## src/rtl/conf_select_4_pkg.sv

```systemverilog
// Shared definitions for the conf_select_4 one-to-four request steering block.
// The optional watchdog is enabled with CONF_SELECT_TIMEOUT_EN.
package conf_pkg;

  localparam int CONF_NCH   = 4;
  localparam int CONF_SEL_W = 2;
  localparam int CONF_CNT_W = 16;

  typedef logic [1:0] conf_state_t;

  localparam logic [1:0] ST_IDLE  = 2'd0;
  localparam logic [1:0] ST_ISSUE = 2'd1;
  localparam logic [1:0] ST_WAIT  = 2'd2;
  localparam logic [1:0] ST_DONE  = 2'd3;

  function automatic logic [CONF_NCH-1:0] conf_onehot(input logic [CONF_SEL_W-1:0] sel);
    conf_onehot = CONF_NCH'(1) << sel;
  endfunction

endpackage

```

## src/rtl/conf_select_4_if.sv

```systemverilog
// Upstream request/acknowledge and downstream per-channel handshake bundle.
// The optional o_err port lives on the top module (CONF_SELECT_TIMEOUT_EN).
interface conf_select_4_if;
  import conf_pkg::*;

  logic                  i_drive;
  logic [CONF_SEL_W-1:0] i_sel;
  logic                  o_free;
  logic [CONF_NCH-1:0]   o_drive;
  logic [CONF_NCH-1:0]   i_free;
  logic                  o_busy;

  modport slave (
    input  i_drive, i_sel, i_free,
    output o_free, o_drive, o_busy
  );

  modport master (
    output i_drive, i_sel, i_free,
    input  o_free, o_drive, o_busy
  );

endinterface

```

## src/rtl/conf_select_4_watchdog.sv

```systemverilog
// WAIT-state watchdog: clears on clr, counts while en, flags the TIMEOUT-th cycle.
// Only instantiated when CONF_SELECT_TIMEOUT_EN is defined.
module conf_watchdog
  import conf_pkg::*;
#(
  parameter int TIMEOUT = 255
) (
  input  logic clk,
  input  logic rst,
  input  logic clr,
  input  logic en,
  output logic tc
);

  logic [CONF_CNT_W-1:0] cnt_q, cnt_d;

  always_comb begin
    cnt_d = cnt_q;
    if (clr) begin
      cnt_d = '0;
    end else if (en) begin
      cnt_d = cnt_q + CONF_CNT_W'(1);
    end
  end

  always_ff @(posedge clk) begin
    if (rst) begin
      cnt_q <= '0;
    end else begin
      cnt_q <= cnt_d;
    end
  end

  // cnt_q holds completed WAIT cycles, so this is the TIMEOUT-th WAIT cycle
  assign tc = en && (cnt_q == CONF_CNT_W'(TIMEOUT - 1));

endmodule

```

## src/rtl/conf_select_4.sv

```systemverilog
// One-to-four request steering: each upstream request goes to channel i_sel.
// Define CONF_SELECT_TIMEOUT_EN to add the WAIT watchdog and the o_err port.
//
// state    | meaning
// ST_IDLE  | no transaction, ready for i_drive
// ST_ISSUE | o_drive[sel_q] pulses
// ST_WAIT  | waiting for i_free[sel_q] (or watchdog)
// ST_DONE  | o_free pulses; i_drive here chains the next request
module conf_select_4
  import conf_pkg::*;
#(
  parameter int TIMEOUT = 255
) (
  input  logic              clk,
  input  logic              rst,
  conf_select_4_if.slave    bus
`ifdef CONF_SELECT_TIMEOUT_EN
  ,
  output logic              o_err
`endif
);

  conf_state_t           state_q, state_d;
  logic [CONF_SEL_W-1:0] sel_q, sel_d;
  logic                  free_sel;
  logic                  wd_tc;

  assign free_sel = bus.i_free[sel_q];

`ifdef CONF_SELECT_TIMEOUT_EN
  conf_watchdog #(.TIMEOUT(TIMEOUT)) u_watchdog (
    .clk (clk),
    .rst (rst),
    .clr (state_q == ST_ISSUE),
    .en  (state_q == ST_WAIT),
    .tc  (wd_tc)
  );

  assign o_err = !rst && (state_q == ST_WAIT) && wd_tc && !free_sel;
`else
  logic unused_timeout;
  assign wd_tc          = 1'b0;
  assign unused_timeout = (TIMEOUT != 0);
`endif

  always_comb begin
    state_d = state_q;
    sel_d   = sel_q;
    case (state_q)
      ST_IDLE, ST_DONE: begin
        if (bus.i_drive) begin
          sel_d   = bus.i_sel;
          state_d = ST_ISSUE;
        end else begin
          state_d = ST_IDLE;
        end
      end
      ST_ISSUE: state_d = ST_WAIT;
      ST_WAIT: begin
        if (free_sel || wd_tc) begin
          state_d = ST_DONE;
        end
      end
      default: state_d = ST_IDLE;
    endcase
  end

  always_ff @(posedge clk) begin
    if (rst) begin
      state_q <= ST_IDLE;
      sel_q   <= '0;
    end else begin
      state_q <= state_d;
      sel_q   <= sel_d;
    end
  end

  // Outputs are masked by rst so they are quiet even on the first reset cycle
  assign bus.o_drive = (!rst && state_q == ST_ISSUE) ? conf_onehot(sel_q) : '0;
  assign bus.o_free  = !rst && (state_q == ST_DONE);
  assign bus.o_busy  = !rst && (state_q != ST_IDLE);

endmodule
```

## src/flat_wrapper.sv

```systemverilog
// flat-port wrapper written by rule: the top's interface ports become plain ports
module conf_select_4_flat import conf_pkg::*;
#(
  parameter int TIMEOUT = 255
)
  (clk, rst, bus_i_drive, bus_i_sel, bus_i_free, bus_o_free, bus_o_drive, bus_o_busy);
  conf_select_4_if bus_i ();
  input  logic clk;
  input  logic rst;
  input wire logic [$bits(bus_i.i_drive)-1:0] bus_i_drive;
  input wire logic [$bits(bus_i.i_sel)-1:0] bus_i_sel;
  input wire logic [$bits(bus_i.i_free)-1:0] bus_i_free;
  output wire logic [$bits(bus_i.o_free)-1:0] bus_o_free;
  output wire logic [$bits(bus_i.o_drive)-1:0] bus_o_drive;
  output wire logic [$bits(bus_i.o_busy)-1:0] bus_o_busy;
  assign bus_i.i_drive = bus_i_drive;
  assign bus_i.i_sel = bus_i_sel;
  assign bus_i.i_free = bus_i_free;
  assign bus_o_free = bus_i.o_free;
  assign bus_o_drive = bus_i.o_drive;
  assign bus_o_busy = bus_i.o_busy;
  conf_select_4 #(.TIMEOUT(TIMEOUT)) u_core (.clk(clk), .rst(rst), .bus(bus_i));
endmodule
```

## config.mk

```make
export PLATFORM = ihp-sg13g2
export DESIGN_NAME = conf_select_4_flat
export DESIGN_NICKNAME = d
export VERILOG_FILES = /design/src/rtl/conf_select_4_pkg.sv /design/src/rtl/conf_select_4_if.sv /design/src/rtl/conf_select_4_watchdog.sv /design/src/rtl/conf_select_4.sv /design/src/flat_wrapper.sv
export SDC_FILE = /design/constraint.sdc
export NUM_CORES = 1
export LEC_CHECK = 0
export ABC_CLOCK_PERIOD_IN_PS = 800
export BUFFER_PORTS_ARGS = -buffer_cell sg13g2_buf_4
export CORE_AREA = 24 24 87 90
export CTS_CLUSTER_SIZE = 5
export DETAILED_ROUTE_END_ITERATION = 10
export DIE_AREA = 0 0 111 114
export PLACE_DENSITY = 0.3
export SKIP_LAST_GASP = 1
export SYNTH_ARGS = -nofsm -noshare
export SYNTH_HDL_FRONTEND = slang
export SYNTH_HIERARCHICAL = 1
export SYNTH_SLANG_ARGS = --single-unit
```

## constraint.sdc

```tcl
create_clock -name clk -period 0.8 [get_ports clk]
set_input_delay 0.16 -clock clk [delete_from_list [all_inputs] [get_ports clk]]
set_output_delay 0.16 -clock clk [all_outputs]
set_load 0.03 [all_outputs]
```

==> results.cfg, run 1 <==
[logic_synthesis]
syn-cell-area_um2 = 481
synthTopCellsByArea = dfrbpq_1, mux4_1, mux2_1, nor2b_1, nor4_1
synth_area_leader_cell = dfrbpq_1
synth_simple_gate_area_share = 0.302
synth_top_area_frac = 0.408
synth-main-ff-cell = dfrbpq_1
synthTopCellsByCount = dfrbpq_1, nor2b_1, and2_1, inv_1, nor4_1
postSynthAreaPerCell_um2 = 15.5
yosys_warnings = 4
synth-seq-area-share = 0.408
netlist_instances = 31
synth-compound-area-share = 0.0377
synthXorXnorAreaFrac = 0.0302
ys_types = 16
synth_seq_cells = 4
synth_comb_area_leader = simple AND/OR/NAND/NOR gates
muxShareOfSynthArea = 0.155

[timing]
whs_ns = 0.203
slew_headroom = 0.952
clock.fmax_mhz = 1120
min_period_ns = 0.893
setup_viol = 7
rsz0062_at_grt = yes
finalHoldViolCount = 0
fin_crit_sh = 1.12
drv_fanout = 0
skew_ns = 0.00221
slew_viol_final = 0
fin_ws_ns = -0.0934
worstMarginPinSlew_ns = 0.120

[status]
violations = negative setup slack
status = complete, but fails checks

[global_routing]
grt_max_degree = 5
use_metal2 = 0.0432
first_global_vias = 383
grt_usage = 0.0190
grt_use_metal4 = 0
use_metal3 = 0.0338
antenna_found_initial = 0
grt_most_used_layer = Metal2
gr-total-overflow = 0
grt_pass1_wl_mm = 2.43

[worst_setup_path]
start_kind = register
worst-setup-path-type = register to primary output
critPathRequiredTime_ns = 0.64
arrival_ns = 0.73
endpoint_kind = primary output
crit_path_max_fanout = 3

[power]
power_leakage_nw = 184
p_comb_frac = 0.370
power_frac_clock = 0.166
switching_share = 0.236
p_seq_frac = 0.464
power_w = 0.000727
p_int_w = 0.000555
p_per_area_nw_per_um2 = 756
power_switching_w = 0.000172
max-vdd-ir-drop_uv = 7890

[detailed_routing]
metal3_length_um = 789
dr.pass1.iters = 2
wl_metal2_um = 593
route.detailed.drc = 0
avgRoutedWirePerCell_um = 21.0
dr_total_vias = 304
routed_wl_mm = 1.38
viasPerCell = 4.61
drt_iter0_markers = 10
wl_metal4_um = 0
ant_nets = 0

[placed_design]
portBuffers = 14
postPlaceCellArea_um2 = 793
dp_hpwl_mm = 1.20
place.gp.congestion = 0.507
dp.cells = 57

[clock_tree]
h-tree-depth = 1
clk_pin_slew_ns = 0.03
clk_latency_ns = 0.14
cts_tree = done
cts_buffer_depth = 2
clock-sinks = 4
cts-root-buf = buf_2
cts_made_buffers = 3

[die]
die_h_um = 114
taps = 0
ios = 15
initial_core_util = 0.126
coreArea_um2 = 3800
design.die.area_um2 = 12700
rows = 16
die_w_um = 111

[layout]
instances_no_fill = 66
nNetsFinal = 77
diodes = 0
final_area_um2 = 962
n_fill_cell = 273
post_route_cells_drive_above_1_share = 0.530
syn_to_final_growth_pct = 100

[hold_path]
hold_class = primary input to register

[flow_run]
drv_cap = 0
critical path, cell delays in order (launching register included):
cell      delay, ns
dfrbpq_1       0.18
buf_2          0.09
nand2_2        0.07
nor4_2         0.11
buf_4          0.15
state kept, by name, summed over array words and instances (netlist names):
register	count
u_core/state_q	2
u_core/sel_q	2
final cells by class:
class	count	area (um^2)	area share
Tie cell	4	29.0	0.0302
Clock buffer	3	27.2	0.0283
Multi-Input combinational cell	22	301	0.313
Sequential cell	4	201	0.209
Timing Repair Buffer	30	381	0.396
Inverter	3	21.8	0.0226
power by group through the flow:
| stage | Sequential (W) | Combinational (W) | Clock (W) |
|---|---|---|---|
| 2_1_floorplan | 0.000334 | 0.000105 | 0 |
| 3_5_place_dp | 0.000333 | 0.000197 | 0 |
| 5_1_grt | 0.000342 | 0.000296 | 0.000142 |
| 4_1_cts | 0.000338 | 0.000261 | 0.000128 |
| 6_report | 0.000338 | 0.000269 | 0.000121 |
| 3_3_place_gp | 0.000333 | 0.000202 | 0 |
path summary, 6_finish.rpt:
check                                 startpoint                              to  slack [ns]  cells after the start
setup / recovery  u_core/state_q[0]$_SDFFE_PP0P_                  bus_o_drive[3]       -0.09                      4
hold / removal                       bus_i_drive  u_core/state_q[0]$_SDFFE_PP0P_        0.20                      3
setup reg to reg  u_core/state_q[1]$_SDFFE_PP0P_    u_core/sel_q[0]$_SDFFE_PP0P_       -0.01                      4
hold reg to reg   u_core/state_q[0]$_SDFFE_PP0P_  u_core/state_q[0]$_SDFFE_PP0P_        0.43                      4
metal layers:
layer / vias to the layer above / share of wire
Metal3: 0 / 0.57
Metal1: 173 / -
Metal5: - / 0
Metal4: 0 / 0
Metal2: 131 / 0.43
stage by stage:
stage | utilization | TNS, ns | setup WS [ns]
global placement | 0.208 | -0.0802 | -0.0265
CTS | 0.250 | -0.413 | -0.109
global route | 0.253 | -0.903 | -0.164
floorplan | - | 0 | 0.0233
finish | 0.253 | -0.329 | -0.0934
detailed placement | 0.208 | -0.0145 | -0.00744
cell usage in the layout (no fill, tap or decap), drive strengths merged, types with 2 or more instances in the layout:
| master | synthesis | final |
|---|---|---|
| nor2b | 4 | 4 |
| nand2 | 2 | 2 |
| mux2 | 2 | 2 |
| tiehi | 1 | 4 |
| dfrbpq | 4 | 4 |
| nor2 | 2 | 2 |
| and2 | 4 | 4 |
| inv | 3 | 3 |
| buf | 1 | 33 |
| nor4 | 3 | 3 |
cell families (layout without fill, tap and decap cells):
logic type,count (synthesis),in the layout
and+or+nand+nor,16,16
DFF,4,4
buffers and inverters,4,36
muxes,3,3
AOI/OAI and AO/OA,2,2
other,1,4
xor gates and xnor gates,1,1
repair_timing:
action | in CTS | in global routing
endpoints found under the setup margin | 8 | 9
hold buffers | 0 | 0
pin swaps | 5 | 8
gates cloned | 0 | 0
gates resized for setup | 16 | 4
endpoints found under the hold margin | 0 | 0
setup buffers | 6 | 1
(Power assumes the default switching activity.)
==> inputs of run 2 (changes only) <==
- SETUP_SLACK_MARGIN: not set -> 0.15
==> run 2 against run 1 <==
  * The flow still finishes with violations (negative setup slack)
  * Design area fell by 6.6%
  * Combinational power decreased by 15%
  * Power down 2.6%
  * Critical path depth down 1
  * Sequential cell count did not move
  * Routed wire length is 0.87% lower
  * Clock power up 12%
  * Via count shrank 8.9%
  * Largest cell class unchanged
  * Setup slack improved by 0.019 ns
  * Global-route usage decreased by 0.29 points
  * Cell count is 6.1% lower
  * Largest power group unchanged
==> results.cfg, run 2 (synthesized netlist as in run 1, its figures left out) <==
[timing]
worstMarginPinSlew_ns = 0.123
min_period_ns = 0.874
clock.fmax_mhz = 1140
drv_fanout = 0
fin_ws_ns = -0.0744
finalHoldViolCount = 0
slew_headroom = 0.951
skew_ns = 0.00395
fin_crit_sh = 1.09
slew_viol_final = 0
fin_tns_setup_ns = -0.343
setup_viol = 6
rsz0062_at_grt = yes

[die]
taps = 0
initial_core_util = 0.126
die_h_um = 114
design.die.area_um2 = 12700
ios = 15
rows = 16
die_w_um = 111
coreArea_um2 = 3800

[detailed_routing]
ant_nets = 0
route.detailed.drc = 0
dr.pass1.iters = 2
routed_wl_mm = 1.37
drt_iter0_markers = 14
dr_total_vias = 277
avgRoutedWirePerCell_um = 22.1
viasPerCell = 4.47

[power]
switching_share = 0.235
p_comb_frac = 0.323
power_frac_clock = 0.192
power_leakage_nw = 185
power_switching_w = 0.000167
p_seq_frac = 0.485
max-vdd-ir-drop_uv = 2170
p_per_area_nw_per_um2 = 789
p_int_w = 0.000541

[clock_tree]
clock-sinks = 4
cts-root-buf = buf_2
cts_buffer_depth = 2
clk_latency_ns = 0.14
clk_pin_slew_ns = 0.03
cts_tree = done
cts_made_buffers = 3
ctsHoldBuffers = 0
h-tree-depth = 1

[layout]
post-route-util = 0.236
post_route_cells_drive_above_1_share = 0.532
diodes = 0
top_regs = u_core/sel_q: 2 flops, u_core/state_q: 2 flops
n_fill_cell = 282
seq_area_um2 = 201
multi_input_area_um2 = 299
syn_to_final_growth_pct = 86.8
layout_common_cells = buf_1, buf_4
nNetsFinal = 72

[status]
violations = negative setup slack
status = complete, but fails checks

[worst_setup_path]
worst-setup-path-type = register to primary output
worstReg2RegEnd = u_core/sel_q[0]$_SDFFE_PP0P_
critPathRequiredTime_ns = 0.64
crit_path_max_fanout = 4
regToRegStartpoint = u_core/state_q[1]$_SDFFE_PP0P_
start_kind = register
ff2ff_path_depth = 4
arrival_ns = 0.71
r2r_setup_slack_ns = 0
endpoint_kind = primary output

[global_routing]
gr-total-overflow = 0
grt_pass1_wl_mm = 2.04
antenna_found_initial = 0
grt_usage = 0.0161
first_global_vias = 311
grt_max_degree = 8

[hold_path]
hold_class = primary input to register
worstHoldPathCells = 3
hp-start = bus_i_drive
min_to = u_core/state_q[0]$_SDFFE_PP0P_

[placed_design]
dp_hpwl_mm = 1.16
place.gp.congestion = 0.486
portBuffers = 14

[flow_run]
drv_cap = 0
run 2: cell count changes in the layout (fill, tap and decap cells not counted), moves of 2 or more:
cell    delta
and2_1     -3
buf_8      -2
inv_1      -2
inv_2      +3
buf_2      -4
and2_2     +3
run 2: cell type report:
class / instances / share of cell area
inverter: 3 / 0.0242
multi-input combinational: 22 / 0.333
tie: 4 / 0.0323
timing repair buffer: 25 / 0.347
sequential: 4 / 0.224
clock buffer: 4 / 0.0384
run 2: per-stage QoR:
stage	std cells	total power [W]	area, um^2	hold WS, ns	setup WS, ns
2_1_floorplan	34	0.000460	588	0.265	0.0723
3_3_place_gp	51	0.000535	777	0.346	0.0260
3_5_place_dp	51	0.000532	777	0.338	0.0156
4_1_cts	62	0.000718	898	0.199	-0.121
5_1_grt	62	0.000748	898	0.224	-0.125
6_report	62	0.000708	898	0.203	-0.0744
run 2: power by group through the flow:
stage	Sequential (W)	Combinational, W	Clock (W)
after CTS	0.000345	0.000233	0.000140
after detailed placement	0.000354	0.000178	0
after floorplan	0.000344	0.000116	0
final	0.000343	0.000229	0.000136
after global placement	0.000354	0.000181	0
after global routing	0.000348	0.000251	0.000149
run 2: critical path: stages (launching register included):
cell and delay, ns:
dfrbpq_2 0.20, nor4_2 0.16, and2_2 0.14, buf_8 0.08
run 2: worst max path at each step:
stage                                   start  slack, ns  depth (start not counted)                      endpoint
4_1_cts        u_core/state_q[0]$_SDFFE_PP0P_      -0.12                          4                bus_o_drive[2]
2_1_floorplan  u_core/state_q[1]$_SDFFE_PP0P_       0.07                          3  u_core/sel_q[0]$_SDFFE_PP0P_
3_3_place_gp                              rst       0.03                          4                bus_o_drive[2]
3_5_place_dp                              rst       0.02                          4                bus_o_drive[2]
6_report         u_core/sel_q[0]$_SDFFE_PP0P_      -0.07                          3                bus_o_drive[2]
5_1_grt          u_core/sel_q[0]$_SDFFE_PP0P_      -0.12                          3                bus_o_drive[0]
run 2: routing by layer:
layer	track usage	vias up	routed length, um
Metal1	-	165	-
Metal2	0.0386	112	820
Metal3	0.0273	0	551
Metal4	0	0	0
Metal5	0	-	0
run 2: repair_timing:
item                       in CTS  in global routing
setup endpoints to repair       9                 10
hold endpoints to repair        0                  0
pin swaps                       6                  3
setup buffers                   7                  0
gates resized for setup         6                  0
gates cloned                    0                  0
